## src/rtl/bit_serializer.sv

```systemverilog
// Parallel-to-serial front end for the sequence detector.
// One-word holding register allows gapless back-to-back words.
module bit_serializer #(
  parameter int WIDTH      = 8,
  parameter bit MSB_FIRST  = 1'b1,
  parameter bit IDLE_LEVEL = 1'b0
) (
  input  logic             clk,
  input  logic             rst,
  input  logic [WIDTH-1:0] din,
  input  logic             din_valid,
  output logic             din_ready,
  output logic             out,
  output logic             out_valid,
  output logic             last,
  output logic [15:0]      words
);

  localparam int BW = $clog2(WIDTH);
  localparam logic [BW-1:0] TOP = BW'(WIDTH - 1);

  typedef enum logic {
    IDLE,
    SHIFT
  } state_t;

  state_t           state;
  logic [WIDTH-1:0] hold;
  logic             hold_full;
  logic [WIDTH-1:0] shreg;
  logic [BW-1:0]    bits_left;

  assign din_ready = !hold_full;
  assign out_valid = (state == SHIFT);

  function automatic logic first_bit(input logic [WIDTH-1:0] v);
    return MSB_FIRST ? v[WIDTH-1] : v[0];
  endfunction

  always_ff @(posedge clk or posedge rst) begin
    if (rst) begin
      state     <= IDLE;
      hold      <= '0;
      hold_full <= 1'b0;
      shreg     <= '0;
      bits_left <= '0;
      out       <= IDLE_LEVEL;
      last      <= 1'b0;
      words     <= 16'd0;
    end else begin
      if (din_valid && !hold_full) begin
        hold      <= din;
        hold_full <= 1'b1;
      end
      if (last)
        words <= words + 16'd1;
      // shifting outranks loading; load only once the word is done
      if (state == SHIFT && bits_left != '0) begin
        if (MSB_FIRST) begin
          shreg <= shreg << 1;
          out   <= shreg[WIDTH-2];
        end else begin
          shreg <= shreg >> 1;
          out   <= shreg[1];
        end
        bits_left <= bits_left - BW'(1);
        last      <= (bits_left == BW'(1));
      end else if (hold_full) begin
        shreg     <= hold;
        out       <= first_bit(hold);
        bits_left <= TOP;
        state     <= SHIFT;
        last      <= 1'b0;
        hold_full <= 1'b0;
      end else begin
        out   <= IDLE_LEVEL;
        state <= IDLE;
        last  <= 1'b0;
      end
    end
  end

endmodule

```

## config.mk

```make
export PLATFORM = ihp-sg13g2
export DESIGN_NAME = bit_serializer
export DESIGN_NICKNAME = d
export VERILOG_FILES = /design/src/rtl/bit_serializer.sv
export SDC_FILE = /design/constraint.sdc
export NUM_CORES = 1
export LEC_CHECK = 0
export BUFFER_PORTS_ARGS = -buffer_cell sg13g2_buf_2
export CORE_MARGIN = 17
export CORE_UTILIZATION = 59
export DETAILED_ROUTE_END_ITERATION = 7
export GPL_ROUTABILITY_DRIVEN = 0
export GPL_TIMING_DRIVEN = 0
export HOLD_SLACK_MARGIN = 0.08
export PLACE_DENSITY = 0.86
export SLEW_MARGIN = 40
export SYNTH_ARGS = -nofsm -noshare
export SYNTH_HDL_FRONTEND = slang
export SYNTH_SLANG_ARGS = --single-unit
```

## constraint.sdc

```tcl
create_clock -name clk -period 1.8 [get_ports clk]
set_clock_uncertainty 0.1 [all_clocks]
set_input_delay 0.18 -clock clk [delete_from_list [all_inputs] [get_ports clk]]
set_output_delay 0.18 -clock clk [all_outputs]
set_load 0.01 [all_outputs]
```

==> qor.yml, run 1 <==
crit_slowest_cell: "dfrbpq_1"
ys_seq_area_frac: 0.629
rows: 18
dr.pass1.iters: 4
drtIter0Drc: 83
cts_inserted_buffers: 9
setup_viol: 0
detail_route.wirelength_microns: 4900
drive_gt1_frac: 0.212
static-leakage-power_nw: 102
ys_warn_count: 1
dieArea_sq_um: 11000
path_buf_inv: 4
worstPathMaxFanout: 8
period_share: 0.714
area_growth_pct: 20.9
synth.area.top_cells: "dfrbpq_1, mux2_1, xor2_1"
power_mw: 2.62
drcViolationCount: 0
cp-start-kind: "flop"
syn_nets: 141
num_vias: 1145
crit_chain: "buf_1 -> buf_1 -> inv_1 -> buf_2"
setup-tns-final_ns: 0
clkTransAtPathRegs_ns: 0.04
arrival_ns: 1.00
grt_max_degree: 9
tritoncts: "built"
fin_hold_ws_ns: 0.195
cts_buffer_depth: 2
fin_crit_ns: 1.28
layout_commonest_cell: "dfrbpq_1"
slew_headroom: 0.883
gr-total-overflow: 0
start_util: 0.620
yosys.area.top_type: "dfrbpq_1"
root_buffer: "buf_4"
syn-cell-area_sq_um: 2960
required_ns: 1.52
synth-seq-cells: 38
cts_sinks: 38
final_nets: 200
worstSetupPathType: "reg -> out"
clock.fmax_mhz: 778
crit_path_max_incr_delay_ns: 0.23
synth_top_area_frac: 0.629
synthCells: 130
cts_resized: 0
port_buffers: 30
clock_latency_ns: 0.21
ir_drop_mv: 13.3
hold_path_class: "reg -> reg"
final_cell_mix: "dfrbpq_1, buf_2, mux2_1"
grt_antenna_before_repair: 0
grt_pass1_vias: 1238
worst_pin_slew_ns: 0.292
insertedDiodeCount: 0
drv_slew: 0
hold_violations: 0
die_h_microns: 105
cts_max_level: 3
critPathTopFamily: "buffers and inverters"
core_sq_um: 4770
outcome: "complete, no violations"
die_width_microns: 105
power_density_nw_per_um2: 733
route.antenna.remaining_nets: 0
drv_fanout: 0
post-dp-hpwl_microns: 3680
cpMostUsedCell: "buf_1"
wl_per_cell_microns: 25.9
grt_usage: 0.0690
drv_cap: 0
tapCellCount: 0
synth.distinct_cells: 19
grt_pass1_wl_microns: 8190
rsz0062_at_grt: "false"
syn_area_per_cell_sq_um: 22.7
end_kind: "output port"
vias_per_cell: 6.06
io_pins: 31
[per-layer routing]
layer,track usage,wire length [microns],vias to the layer above
Metal5,0,0,-
Metal2,0.184,2730,529
Metal1,-,-,603
Metal4,0,65,0
Metal3,0.103,2100,13
[logic make-up after synthesis]
| kind of cell | synth area share |
|---|---|
| AO/OA/AOI/OAI | 0.0196 |
| multiplexers | 0.135 |
| XOR/XNOR | 0.0834 |
| buffers and inverters | 0.0270 |
| flip-flops | 0.629 |
| AND/OR/NAND/NOR | 0.106 |
[power by group]
| part | internal [mW] | switching, mW |
|---|---|---|
| clock | 0.186 | 0.179 |
| combinational | 0.351 | 0.249 |
| sequential | 1.51 | 0.146 |
| total | 2.05 | 0.574 |
[synthesized netlist by cell type]
master,number
nor2b_1,1
a21oi_1,1
or2_1,1
xnor2_1,7
nor2_1,6
and2_1,2
mux2_1,22
a22oi_1,2
nand3_1,2
dfrbpq_1,38
xor2_1,10
inv_1,9
nand2_1,5
nor4_1,7
o21ai_1,3
nor3_1,4
buf_1,3
nand4_1,6
buf_2,1
[final timing paths]
| path | slack, ns | start | cells after the start | end |
|---|---|---|---|---|
| setup / recovery | 0.52 | hold_full | 4 | din_ready |
| hold / removal | 0.19 | words[15] | 1 | words[15] |
| setup reg to reg | 0.52 | bits_left[0] | 5 | shreg[3] |
| hold reg to reg | 0.19 | words[15] | 1 | words[15] |
| max in group asynchronous | 0.89 | rst | 5 | words[14] |
| min in group asynchronous | 0.23 | rst | 3 | hold[6] |
[stage by stage]
stage	area, sq um	cells	util	setup WS, ns
floorplan	2960	130	-	0.651
global placement	3230	160	0.677	0.403
detailed placement	3300	170	0.693	0.534
CTS	3570	189	0.750	0.504
global route	3570	189	0.750	0.424
finish	3570	189	0.750	0.515
[worst reg2reg max path: cells and delay by family (launching register included)]
kind / cells / stage delay (ns)
buffers and inverters: 2 / 0.34
flip-flops: 1 / 0.23
multiplexers: 1 / 0.21
AO/OA/AOI/OAI: 1 / 0.14
AND/OR/NAND/NOR: 1 / 0.15
[layout make-up]
class	instances	area [sq um]
multi-input combinational	79	1020
buffer	4	30.8
clock buffer	9	131
fill	189	1190
clock inverter	2	10.9
sequential	38	1860
inverter	9	49.0
timing repair buffer	48	475
[repair_timing]
action | in CTS | in global routing
endpoints found under the hold margin | 8 | 0
hold buffers | 8 | 0
setup buffers | 0 | 0
endpoints found under the setup margin | 0 | 0
[sequential cells by signal, summed over array words and instances, names as in the netlist]
register   count
out            1
words         16
out_valid      1
last           1
shreg          7
hold           8
hold_full      1
bits_left      3
Power figures use the tool's default switching activity.
==> inputs of run 2 (changes only) <==
--- a/config.mk
+++ b/config.mk
@@ -5,14 +5,15 @@
 export SDC_FILE = /design/constraint.sdc
 export NUM_CORES = 1
 export LEC_CHECK = 0
+export ABC_AREA = 1
 export BUFFER_PORTS_ARGS = -buffer_cell sg13g2_buf_2
 export CORE_MARGIN = 17
-export CORE_UTILIZATION = 59
+export CORE_UTILIZATION = 49
 export DETAILED_ROUTE_END_ITERATION = 7
 export GPL_ROUTABILITY_DRIVEN = 0
 export GPL_TIMING_DRIVEN = 0
 export HOLD_SLACK_MARGIN = 0.08
-export PLACE_DENSITY = 0.86
+export PLACE_DENSITY = 0.77
 export SLEW_MARGIN = 40
 export SYNTH_ARGS = -nofsm -noshare
 export SYNTH_HDL_FRONTEND = slang
==> constraint.sdc (replaced) <==
create_clock -name clk -period 1.05 [get_ports clk]
set_clock_uncertainty 0.1 [all_clocks]
set_input_delay 0.105 -clock clk [delete_from_list [all_inputs] [get_ports clk]]
set_output_delay 0.105 -clock clk [all_outputs]
set_load 0.01 [all_outputs]
==> qor.yml, run 2 <==
outcome: "complete, but fails checks"
violations: "setup timing"
cp-start-kind: "flop"
cp.depth: 9  # +5
critPathTopFamily: "buffers and inverters"
drv_cap: 0  # unchanged
syn-cell-area_sq_um: 2900  # -2.0%
post-dp-hpwl_microns: 3390  # -8.0%
arrival_ns: 1.05  # +0.05 ns
drcViolationCount: 0  # unchanged
clkTransAtPathRegs_ns: 0.04  # about the same
vias_per_cell: 5.42  # -11%
tapCellCount: 0  # unchanged
synth.distinct_cells: 21  # +2
grt_pass1_wl_microns: 7780  # -4.9%
detail_route.wirelength_microns: 5000  # +2.1%
top_register: "words"
final_nets: 245  # +23%
port_buffers: 30  # unchanged
dominantRegCellSynth: "dfrbpq_1"
place_area_sq_um: 3230  # -2.3%
static-leakage-power_nw: 134  # +31%
die_h_microns: 111  # +5.8%
yosys.area.top_type: "dfrbpq_1"
r2r_cells: 9  # +4
core_sq_um: 5480  # +15%
largest_reg_flops: 16  # unchanged
power_density_nw_per_um2: 1170  # +60%
regArea_sq_um: 1880  # +1.2%
rows: 19  # +1
num_vias: 1268  # +11%
crit_slowest_cell: "dfrbpq_2"
worstSetupPathType: "reg -> reg"
grt_antenna_before_repair: 0  # unchanged
required_ns: 1.05  # -0.47 ns
clock_latency_ns: 0.22  # about the same
rsz0062_at_grt: "true"
path_buf_inv: 5  # +1
fin_crit_ns: 1.05
setup_viol: 2  # +2
final_cell_mix: "buf_2, buf_1, dfrbpq_1"
fillerInstances: 243  # +29%
preCtsSetupSlack_ns: -0.132  # -0.665 ns
fin_ws_ns: -0.00197  # -0.517 ns
crit_path_max_incr_delay_ns: 0.20  # -0.03 ns
end_kind: "flop"
dr.pass1.iters: 4  # unchanged
drive_gt1_frac: 0.355  # +0.143
synth_top_area_frac: 0.642  # +0.0130
hold_path_class: "in -> async"
drv_fanout: 0  # unchanged
synth_common_cells: "dfrbpq_1, nand2_1, inv_1, nor2_1"
io_pins: 31  # unchanged
final_design_area_no_fill_sq_um: 3790  # +6.1%
worst_pin_slew_ns: 0.229  # -0.0631 ns
grt_pass1_vias: 1225  # -1.1%
crit_chain: "nor2_2 -> inv_2 -> o21ai_1 -> buf_2 -> inv_4 -> nor2_2 -> inv_2 -> buf_1 -> nand2_1"
period_share: 1.00
grt_usage: 0.0588  # -0.0102
cts_sinks: 38  # unchanged
cts_buffer_depth: 2  # unchanged
multi_input_area_sq_um: 989  # -2.7%
syn_area_per_cell_sq_um: 19.2  # -16%
insertedDiodeCount: 0  # unchanged
layout_commonest_cell: "buf_2"
top_regs: "words (16), hold (8), shreg (7)"
dieArea_sq_um: 12300  # +12%
tritoncts: "built"
clock.fmax_mhz: 951
post-route-util: 0.692  # -0.0575
ys_seq_area_frac: 0.642  # +0.0130
cts_inserted_buffers: 9  # unchanged
drtIter0Drc: 60  # -28%
route.antenna.remaining_nets: 0  # unchanged
die_width_microns: 111  # +5.8%
ir_drop_mv: 12.8  # -3.6%
area_growth_pct: 30.9
synth.area.top_cells: "dfrbpq_1, nand2_1, mux2_1"
ys_warn_count: 1  # unchanged
start_util: 0.529  # -0.0916
wl_per_cell_microns: 21.4  # -18%
synthMostInstantiatedCell: "dfrbpq_1"
grt_max_degree: 9  # unchanged
slew_headroom: 0.909  # +0.0252
gr-total-overflow: 0  # unchanged
worstPathMaxFanout: 8  # unchanged
synthCells: 151  # +16%
root_buffer: "buf_4"
cts_max_level: 3  # unchanged
drv_slew: 0  # unchanged
synth-seq-cells: 38  # unchanged
hold_violations: 0  # unchanged
syn_nets: 162  # +15%
==> run 2: layout make-up <==
cell class,instances,share of cell area
Multi-Input combinational cell,95,0.261
Inverter,17,0.0287
Clock inverter,2,0.00287
Timing Repair Buffer,72,0.175
Clock buffer,9,0.0344
Sequential cell,38,0.496
Buffer,1,0.00191
==> run 2: path summary, 6_finish.rpt <==
kind	from	to	slack (ns)
worst max register to register	bits_left[1]	bits_left[2]	-0.002
worst min-delay path	rst	shreg[6]	0.14
worst max-delay path	bits_left[1]	bits_left[2]	-0.002
min in group clk	din_valid	hold[3]	0.16
max in group asynchronous	rst	words[12]	0.40
worst min register to register	last	words[0]	0.19
==> run 2: tightest hold or removal path, delay by kind of cell <==
| kind | cells | cell delay, ns |
|---|---|---|
| buffers and inverters | 3 | 0.22 |
==> run 2: report_power, final <==
part	internal, mW	switching (mW)
Combinational	0.509	0.520
Sequential	2.61	0.170
Clock	0.319	0.308
Total	3.44	0.998
==> run 2: through the flow <==
stage / hold WS [ns] / instances / TNS [ns] / total power [mW]
detailed placement: 0.180 / 188 / -1.24 / 3.56
global route: 0.135 / 234 / -0.704 / 4.68
CTS: 0.132 / 214 / 0 / 4.28
floorplan: 0.119 / 151 / 0 / 3.28
finish: 0.142 / 234 / -0.00281 / 4.44
global placement: 0.166 / 181 / -0.753 / 3.50
==> run 2: kinds of logic after synthesis <==
| kind of cell | Yosys count | share of synthesized area |
|---|---|---|
| AND/OR/NAND/NOR | 64 | 0.182 |
| AO/OA/AOI/OAI | 14 | 0.0438 |
| buffers and inverters | 18 | 0.0382 |
| flip-flops | 38 | 0.642 |
| multiplexers | 7 | 0.0438 |
| XOR/XNOR | 10 | 0.0501 |
==> run 2: what timing repair did <==
| item | 4_1_cts | 5_1_grt |
|---|---|---|
| hold buffers | 8 | 0 |
| endpoints found under the setup margin | 18 | 25 |
| resized for setup | 11 | 22 |
| endpoints found under the hold margin | 8 | 0 |
| pin swaps | 5 | 16 |
| setup buffers | 7 | 20 |
==> run 2: routing by layer <==
layer   wire length (microns)  track usage  part of all wire
Metal2                   2810        0.158              0.56
Metal3                   2030       0.0863              0.41
Metal4                    160            0             0.032
Metal5                      0            0                 0
==> inputs of run 3 (changes only) <==
--- a/config.mk
+++ b/config.mk
@@ -7,7 +7,6 @@
 export LEC_CHECK = 0
 export ABC_AREA = 1
 export BUFFER_PORTS_ARGS = -buffer_cell sg13g2_buf_2
-export CORE_MARGIN = 17
 export CORE_UTILIZATION = 49
 export DETAILED_ROUTE_END_ITERATION = 7
 export GPL_ROUTABILITY_DRIVEN = 0
==> qor.yml, run 3 (same netlist as run 2, synthesis figures left out) <==
outcome: "complete, no violations"
cts_sinks: 38  # unchanged
setup-tns-final_ns: 0  # +0.00281 ns
ir_drop_mv: 6.36  # -50%
clock_latency_ns: 0.22  # about the same
hold_violations: 0  # unchanged
regArea_sq_um: 1880  # unchanged
top_register: "words"
worstPathMaxFanout: 4  # -4
root_buffer: "buf_4"
drv_fanout: 0  # unchanged
area_growth_pct: 30.3
cts_inserted_buffers: 9  # unchanged
start_util: 0.529  # unchanged
tapCellCount: 0  # unchanged
insertedDiodeCount: 0  # unchanged
preCtsSetupSlack_ns: -0.135  # -0.00295 ns
hold_path_class: "in -> async"
rsz0062_at_grt: "true"
dieArea_sq_um: 12500  # +1.8%
layoutNonFillerInstCount: 230  # -1.7%
final_cell_mix: "buf_2, buf_1, dfrbpq_1"
power_density_nw_per_um2: 1170  # +0.35%
grt_antenna_before_repair: 0  # unchanged
port_buffers: 30  # unchanged
tritoncts: "built"
fin_ws_ns: 0.00617  # +0.00814 ns
place_area_sq_um: 3230  # unchanged
grt_pass1_wl_microns: 7540  # -3.1%
slew_headroom: 0.906  # -0.00267
dr.pass1.iters: 4  # unchanged
grt_use_metal4: 0  # unchanged
final_nets: 241  # -1.6%
end_kind: "flop"
r2r_cells: 8  # -1
top_regs: "words (16), hold (8), shreg (7)"
rr_endpoint: "bits_left[1]"
layout_commonest_cell: "buf_2"
io_pins: 31  # unchanged
rrSetupSlack_ns: 0.006  # about the same
fillerInstances: 259  # +6.6%
cts_max_level: 3  # unchanged
post-dp-hpwl_microns: 3370  # -0.67%
route.antenna.remaining_nets: 0  # unchanged
core_sq_um: 5480  # unchanged
reg2reg_from: "bits_left[0]"
post-route-util: 0.689  # -0.00331
final_design_area_no_fill_sq_um: 3780  # -0.48%
clock.fmax_mhz: 958  # +0.78%
dp_cells: 188  # unchanged
static-leakage-power_nw: 133  # -0.93%
grt_usage: 0.0557  # -0.00302
wl_per_cell_microns: 21.2  # -0.82%
gr-total-overflow: 0  # unchanged
rows: 19  # unchanged
busiest_layer: "Metal2"
vias_per_cell: 5.33  # -1.7%
fin_crit_ns: 1.04  # -0.00814 ns
required_ns: 1.05  # about the same
worst_pin_slew_ns: 0.236  # +0.00670 ns
largest_reg_flops: 16  # unchanged
detail_route.wirelength_microns: 4880  # -2.5%
drcViolationCount: 0  # unchanged
use_metal3: 0.0812  # -0.00511
num_vias: 1225  # -3.4%
grt_max_degree: 9  # unchanged
multi_input_area_sq_um: 1010  # +1.7%
drtIter0Drc: 46  # -23%
worstSetupPathType: "reg -> reg"
grtUsagemetal2: 0.151  # -0.00732
period_share: 0.994  # -0.00775
drive_gt1_frac: 0.370  # +0.0149
cp-start-kind: "flop"
drv_cap: 0  # unchanged
cts_buffer_depth: 2  # unchanged
arrival_ns: 1.04  # about the same
setup_viol: 0  # -2
die_width_microns: 112  # +0.90%
grt_pass1_vias: 1194  # -2.5%
die_h_microns: 112  # +0.90%
drv_slew: 0  # unchanged
clkTransAtPathRegs_ns: 0.04  # about the same
[run 3: layout make-up]
class,instances,share of cell area
Multi-Input combinational cell,95,0.266
Sequential cell,38,0.499
Clock inverter,2,0.00288
Buffer,1,0.00192
Timing Repair Buffer,68,0.167
Inverter,17,0.0288
Clock buffer,9,0.0346
[run 3: power by group]
| part | internal (mW) | switching (mW) |
|---|---|---|
| Combinational | 0.497 | 0.513 |
| Sequential | 2.61 | 0.182 |
| Clock | 0.319 | 0.310 |
| Total | 3.43 | 1.00 |
[run 3: timing repair]
action,in CTS,in global routing
hold endpoints to repair,8,0
gates resized for setup,14,21
setup endpoints to repair,16,26
pin swaps,5,13
hold buffers,8,0
setup buffers,9,14
[run 3: metal layers]
layer / wire [microns] / part of all wire / up-vias
Metal1: - / - / 675
Metal2: 2820 / 0.58 / 533
Metal3: 1980 / 0.41 / 17
Metal4: 68 / 0.014 / 0
Metal5: 0 / 0 / -
[run 3: worst max-delay path by stage]
| stage | startpoint | end | slack, ns |
|---|---|---|---|
| 2_1_floorplan | words[1] | words[10] | 0.01 |
| 3_3_place_gp | bits_left[0] | out | -0.10 |
| 3_5_place_dp | bits_left[0] | out | -0.13 |
| 4_1_cts | hold_full | hold[7] | 0.007 |
| 5_1_grt | words[0] | words[10] | -0.07 |
| 6_report | bits_left[0] | bits_left[1] | 0.006 |
[run 3: stage by stage]
stage / power, mW / hold WS (ns)
after floorplan: 3.28 / 0.119
after global placement: 3.50 / 0.166
after detailed placement: 3.55 / 0.178
after CTS: 4.29 / 0.136
after global routing: 4.66 / 0.135
final: 4.43 / 0.135
[run 3: critical path, cell delays in order (launching register included)]
cell and delay (ns):
dfrbpq_2 0.19, nor2_2 0.06, inv_2 0.03, o21ai_1 0.08, buf_2 0.11, buf_1 0.08, nand2_2 0.09, o21ai_1 0.08
a21oi_1 0.09
